[src/rtl/debounce_pkg.sv]
// Shared types, width helper and default parameter values for the debounce bank.
// Imported by debounce_channel and debounce_bank.
package debounce_pkg;

   localparam int DEF_N_CH          = 4;
   localparam int DEF_SYNC_STAGES   = 2;
   localparam int DEF_STABLE_CYCLES = 64;
   localparam int DEF_HOLD_CYCLES   = 50000000;
   localparam int DEF_REPEAT_EN     = 0;
   localparam int DEF_REPEAT_CYCLES = 10000000;

   typedef enum logic [1:0] {
      HS_IDLE,
      HS_WAIT_HOLD,
      HS_HELD
   } hold_state_t;

   // Bits needed to hold values 0..x, never less than one bit.
   function automatic int cnt_w(input int x);
      return (x < 1) ? 1 : $clog2(x + 1);
   endfunction

endpackage

[src/rtl/debounce_channel.sv]
// One debounce channel: input synchroniser, stable-window counter and the
// long-press / auto-repeat state machine. All outputs come straight from flops.
module debounce_channel
   import debounce_pkg::*;
#(
   parameter int SYNC_STAGES   = DEF_SYNC_STAGES,
   parameter int STABLE_CYCLES = DEF_STABLE_CYCLES,
   parameter int HOLD_CYCLES   = DEF_HOLD_CYCLES,
   parameter int REPEAT_EN     = DEF_REPEAT_EN,
   parameter int REPEAT_CYCLES = DEF_REPEAT_CYCLES
) (
   input  logic clk,
   input  logic rst_n,
   input  logic i_btn,
   output logic o_state,
   output logic o_down,
   output logic o_up,
   output logic o_hold,
   output logic o_repeat
);

   localparam int SC_W   = cnt_w(STABLE_CYCLES);
   localparam int HC_MAX = (HOLD_CYCLES > REPEAT_CYCLES) ? HOLD_CYCLES : REPEAT_CYCLES;
   localparam int HC_W   = cnt_w(HC_MAX);
   localparam logic [SC_W-1:0] SC_LAST   = SC_W'(STABLE_CYCLES - 1);
   localparam logic [HC_W-1:0] HOLD_LAST = HC_W'((HOLD_CYCLES > 0) ? HOLD_CYCLES - 1 : 0);
   localparam logic [HC_W-1:0] REP_LAST  = HC_W'((REPEAT_CYCLES > 0) ? REPEAT_CYCLES - 1 : 0);

   logic [SYNC_STAGES-1:0] r_sync;
   logic [SC_W-1:0]        r_sc;
   logic                   r_state;
   logic                   r_down;
   logic                   r_up;
   logic                   r_hold;
   logic                   r_repeat;
   hold_state_t            r_hs;
   hold_state_t            w_hs_next;
   logic [HC_W-1:0]        r_hc;
   logic [HC_W-1:0]        w_hc_next;
   logic                   w_hold_next;
   logic                   w_repeat_next;
   logic                   w_s;
   logic                   w_differ;
   logic                   w_flip;
   logic                   w_down_ev;
   logic                   w_up_ev;

   assign w_s       = r_sync[SYNC_STAGES-1];
   assign w_differ  = (w_s != r_state);
   assign w_flip    = w_differ && (r_sc == SC_LAST);
   assign w_down_ev = w_flip && w_s;
   assign w_up_ev   = w_flip && !w_s;

   always_ff @(posedge clk or negedge rst_n) begin
      if (!rst_n) begin
         r_sync  <= '0;
         r_sc    <= '0;
         r_state <= 1'b0;
         r_down  <= 1'b0;
         r_up    <= 1'b0;
      end else begin
         r_sync[0] <= i_btn;
         for (int k = 1; k < SYNC_STAGES; k++) begin
            r_sync[k] <= r_sync[k-1];
         end
         r_down <= w_down_ev;
         r_up   <= w_up_ev;
         // Any sample matching the current level restarts the window.
         if (!w_differ) begin
            r_sc <= '0;
         end else if (w_flip) begin
            r_sc    <= '0;
            r_state <= w_s;
         end else begin
            r_sc <= r_sc + SC_W'(1);
         end
      end
   end

   always_comb begin
      w_hs_next     = r_hs;
      w_hc_next     = r_hc;
      w_hold_next   = 1'b0;
      w_repeat_next = 1'b0;
      if (HOLD_CYCLES == 0) begin
         w_hs_next = HS_IDLE;
         w_hc_next = '0;
      end else if (w_down_ev) begin
         w_hs_next = HS_WAIT_HOLD;
         w_hc_next = '0;
      end else if (w_up_ev || !r_state) begin
         // A release on the same edge as a hold/repeat suppresses that pulse.
         w_hs_next = HS_IDLE;
         w_hc_next = '0;
      end else begin
         case (r_hs)
            HS_WAIT_HOLD: begin
               if (r_hc == HOLD_LAST) begin
                  w_hs_next   = HS_HELD;
                  w_hc_next   = '0;
                  w_hold_next = 1'b1;
               end else begin
                  w_hc_next = r_hc + HC_W'(1);
               end
            end
            HS_HELD: begin
               if (REPEAT_EN != 0) begin
                  if (r_hc == REP_LAST) begin
                     w_hc_next     = '0;
                     w_repeat_next = 1'b1;
                  end else begin
                     w_hc_next = r_hc + HC_W'(1);
                  end
               end
            end
            default: begin
            end
         endcase
      end
   end

   always_ff @(posedge clk or negedge rst_n) begin
      if (!rst_n) begin
         r_hs     <= HS_IDLE;
         r_hc     <= '0;
         r_hold   <= 1'b0;
         r_repeat <= 1'b0;
      end else begin
         r_hs     <= w_hs_next;
         r_hc     <= w_hc_next;
         r_hold   <= w_hold_next;
         r_repeat <= w_repeat_next;
      end
   end

   assign o_state  = r_state;
   assign o_down   = r_down;
   assign o_up     = r_up;
   assign o_hold   = r_hold;
   assign o_repeat = r_repeat;

endmodule

[src/rtl/debounce_bank.sv]
// N independent debounce channels between raw board pins and control logic.
// Each bit of every port belongs to exactly one debounce_channel instance.
module debounce_bank
   import debounce_pkg::*;
#(
   parameter int N_CH          = DEF_N_CH,
   parameter int SYNC_STAGES   = DEF_SYNC_STAGES,
   parameter int STABLE_CYCLES = DEF_STABLE_CYCLES,
   parameter int HOLD_CYCLES   = DEF_HOLD_CYCLES,
   parameter int REPEAT_EN     = DEF_REPEAT_EN,
   parameter int REPEAT_CYCLES = DEF_REPEAT_CYCLES
) (
   input  logic            clk,
   input  logic            rst_n,
   input  logic [N_CH-1:0] btn_in,
   output logic [N_CH-1:0] btn_state,
   output logic [N_CH-1:0] btn_down,
   output logic [N_CH-1:0] btn_up,
   output logic [N_CH-1:0] btn_hold,
   output logic [N_CH-1:0] btn_repeat
);

   generate
      for (genvar gi = 0; gi < N_CH; gi++) begin : g_ch
         debounce_channel #(
            .SYNC_STAGES  (SYNC_STAGES),
            .STABLE_CYCLES(STABLE_CYCLES),
            .HOLD_CYCLES  (HOLD_CYCLES),
            .REPEAT_EN    (REPEAT_EN),
            .REPEAT_CYCLES(REPEAT_CYCLES)
         ) u_ch (
            .clk     (clk),
            .rst_n   (rst_n),
            .i_btn   (btn_in[gi]),
            .o_state (btn_state[gi]),
            .o_down  (btn_down[gi]),
            .o_up    (btn_up[gi]),
            .o_hold  (btn_hold[gi]),
            .o_repeat(btn_repeat[gi])
         );
      end
   endgenerate

endmodule

[config.mk]
export PLATFORM = ihp-sg13g2
export DESIGN_NAME = debounce_bank
export DESIGN_NICKNAME = d
export VERILOG_FILES = /design/src/rtl/debounce_pkg.sv /design/src/rtl/debounce_channel.sv /design/src/rtl/debounce_bank.sv
export SDC_FILE = /design/constraint.sdc
export NUM_CORES = 1
export LEC_CHECK = 0
export BUFFER_PORTS_ARGS = -buffer_cell sg13g2_buf_2
export CELL_PAD_IN_SITES_DETAIL_PLACEMENT = 1
export CELL_PAD_IN_SITES_GLOBAL_PLACEMENT = 2
export CORE_MARGIN = 20
export CORE_UTILIZATION = 39
export CTS_BUF_LIST = sg13g2_buf_2
export CTS_CLUSTER_DIAMETER = 30
export DETAILED_ROUTE_END_ITERATION = 16
export GPL_ROUTABILITY_DRIVEN = 0
export PLACE_DENSITY = 0.81
export SLEW_MARGIN = 20
export SYNTH_ARGS = -nofsm -noshare
export SYNTH_HDL_FRONTEND = slang
export SYNTH_HIERARCHICAL = 1
export SYNTH_SLANG_ARGS = --single-unit
[constraint.sdc]
create_clock -name clk -period 1.3 [get_ports clk]
set_input_delay 0.195 -clock clk [delete_from_list [all_inputs] [get_ports clk]]
set_output_delay 0.195 -clock clk [all_outputs]
set_load 0.02 [all_outputs]
==> reports/metrics.cfg <==
[run_status]
status = complete, but fails checks
violations = fanout limit

[critical_path]
worstPathCellList = nand3_1, buf_4, or4_1, or4_1, buf_8, o21ai_1, a21oi_1
cp_slowest_cell = or4_1
startpoint_type = register
rr_startpoint = g_ch[2].u_ch/r_hc[4]
r2r-end = g_ch[2].u_ch/r_hc[22]
max_stage_delay_ns = 0.27
critical_path_arrival_ns = 1.62
crit_type = register to register
path_delay_family = simple AND/OR/NAND/NOR gates
path_buf_inv = 2
crit_path_frequent_cell = or4_1
crit_required_ns = 1.64
end_kind = register
reg2reg_slack_ns = 0.03
r2r_cells = 7
cp_max_fo = 4

[finish]
num-fill-cells = 2600
fin_nets = 1163
areaGrowthSynthToFinish_pct = 17.82
n_antenna_cell = 0
drive_above_1_share = 0.1613
layout_common_cells = 160 x buf_1, 136 x dfrbpq_1, 105 x buf_2, 96 x nand3_1, 92 x nor2_1
final_cell_area_um2 = 17730
layout_commonest_cell = buf_1
final_util = 0.4697

[timing]
finalHoldViolCount = 0
fin_crit_sh = 0.9804
slew_violations = 0
slew_headroom = 0.8683
drv_fanout = 1
rsz0062_at_grt = true
clock.fmax_ghz = 0.7846
setup_viol = 0
hold-worst-slack_ns = 0.1887
finalCriticalPeriod_ns = 1.274
setup_tns_ns = 0
worst_pin_slew_ns = 0.3303
clock-skew-final_ns = 0.02389
fin_ws_ns = 0.02554

[pwr]
p_int_uw = 7637
power_switching_uw = 1367
vdd_drop_max_v = 0.008137
p_comb_frac = 0.022
swShare = 0.1518
p_per_area_nw_per_um2 = 507.8
pwr-share-seq = 0.757
pwr-share-clk = 0.221
leakagePower_uw = 1.210

[routing]
first_pass_iters = 6
drt-total-wl_mm = 29.40
viasPerCell = 6.191
vias = 7175
antenna_left = 0
post-route-drc-count = 0
drt_iter0_markers = 304
wl_per_cell_um = 25.36

[global_route]
grt_pass1_wl_mm = 46.33
grt_pass1_vias = 7530
antenna_found_initial = 0
grt_max_degree = 17
grt_use_total = 0.06895
gr-total-overflow = 0

[clock_network]
clk_latency_ns = 0.46
clkTransAtPathRegs_ns = 0.06
clock_sinks = 164
cts_tree = done
cts_root_buf = buf_2
htreeDepth = 5
numCtsBuffers = 49
clockBufferDepth = 3

[worst_hold_path]
holdCritPathClass = register to register
min_to = g_ch[2].u_ch/r_sync[1]
min_from = g_ch[2].u_ch/r_sync[0]
whs_path_depth = 0

[logic_synthesis]
postSynthCellCount = 888
synth_cell_types = 27
synthFlopType = dfrbpq_1
ys_seq_elements = 164
syn_avg_cell_area_um2 = 16.95
ys_seq_area_frac = 0.5338
syn_nets = 894
ys_warn_count = 7
syn-cell-area_um2 = 15050

[die]
taps = 0
io-pin-count = 26
dieArea_um2 = 55910
rows = 51
die_h_um = 236.5
initial_core_util = 0.3987
core_um2 = 37750
die_w_um = 236.5

[placed_design]
hpwl_mm = 21.41
postPlaceCellArea_um2 = 16530
pre_cts_ws_ns = -0.03364
port_buffers = 21

[run]
cap_violations = 0

synthesized netlist by cell type (8+ instances only):
cell | number | share of area
nand2b_1 | 12 | 0.0072
buf_1 | 24 | 0.012
a21oi_1 | 56 | 0.034
o21ai_1 | 60 | 0.036
nand3b_1 | 8 | 0.0068
or2_1 | 8 | 0.0048
or4_1 | 24 | 0.023
nor2_1 | 92 | 0.044
nor4_1 | 24 | 0.017
or3_1 | 24 | 0.020
inv_1 | 44 | 0.016
nor4_2 | 8 | 0.012
and2_1 | 16 | 0.0096
and4_1 | 16 | 0.015
nor2b_1 | 8 | 0.0048
nand3_1 | 96 | 0.058
nor3_1 | 16 | 0.0096
nand2_1 | 72 | 0.035
nand4_1 | 24 | 0.017
xnor2_1 | 28 | 0.027
dfrbpq_1 | 164 | 0.53
xor2_1 | 44 | 0.042
worst max path at each step:
stage,startpoint,endpoint,cells past startpoint
2_1_floorplan,g_ch[0].u_ch/r_sc[1],g_ch[0].u_ch/r_hc[22],5
3_3_place_gp,g_ch[2].u_ch/r_hc[3],g_ch[2].u_ch/r_hc[11],6
3_5_place_dp,g_ch[2].u_ch/r_hc[3],g_ch[2].u_ch/r_hc[11],6
4_1_cts,g_ch[1].u_ch/r_hc[4],g_ch[1].u_ch/r_hc[20],6
5_1_grt,g_ch[3].u_ch/r_hc[2],g_ch[3].u_ch/r_hc[23],7
6_report,g_ch[2].u_ch/r_hc[4],g_ch[2].u_ch/r_hc[22],7
worst reg2reg max path, stage by stage, from the launching register on:
cell and delay, ns:
dfrbpq_1 0.20, nand3_1 0.09, buf_4 0.10, or4_1 0.22, or4_1 0.27, buf_8 0.11
o21ai_1 0.11, a21oi_1 0.09
cell families (layout without fill, tap and decap cells):
kind of cell	count (synthesis)	after routing	share of synthesized area
AOI/OAI and AO/OA	124	124	0.07617
xor gates and xnor gates	72	72	0.06943
buffers and inverters	68	339	0.02748
DFF	164	164	0.5338
other	4	4	0.001929
and+or+nand+nor	456	456	0.2912
timing repair:
item | 4_1_cts | 5_1_grt
hold buffers | 4 | 1
gates cloned | 0 | 0
setup endpoints to repair | 25 | 100
resized for setup | 9 | 61
setup buffers | 3 | 45
pin swaps | 4 | 63
endpoints found under the hold margin | 4 | 3
power by group through the flow:
stage / Sequential (uW) / Clock [uW] / Combinational (uW)
4_1_cts: 6810 / 2010 / 195
3_3_place_gp: 6940 / 0 / 182
3_5_place_dp: 6940 / 0 / 186
5_1_grt: 6800 / 2250 / 215
2_1_floorplan: 6950 / 0 / 37.3
6_report: 6820 / 1990 / 194
state kept, by name, summed over array words and instances (netlist names):
register,count
g_ch.u_ch/r_hc,104
g_ch.u_ch/r_sc,28
g_ch.u_ch/r_hs,8
g_ch.u_ch/r_sync,8
g_ch.u_ch/o_down,4
g_ch.u_ch/o_hold,4
g_ch.u_ch/o_state,4
g_ch.u_ch/o_up,4
layer usage:
metal,GRT usage,vias to the layer above,wire length (um)
Metal1,-,3792,-
Metal2,0.1693,3307,16300
Metal3,0.1124,76,12660
Metal4,0,0,440
Metal5,0,-,0
cell type report:
| class | count | area (um^2) | share of cell area |
|---|---|---|---|
| repair buffers | 242 | 2186 | 0.1233 |
| multi-input cells | 652 | 6728 | 0.3794 |
| clock buffers | 49 | 444.5 | 0.02507 |
| tie cells | 4 | 29.03 | 0.001637 |
| inverters | 44 | 239.5 | 0.01351 |
| clock inverters | 4 | 21.77 | 0.001228 |
| flip-flops and latches | 164 | 8085 | 0.4559 |
per-stage QoR:
stage	power, uW	cells
after floorplan	6988	888
after global placement	7124	1053
after detailed placement	7129	1053
after CTS	9022	1113
after global routing	9266	1159
final	9005	1159
Power figures use the tool's default switching activity.
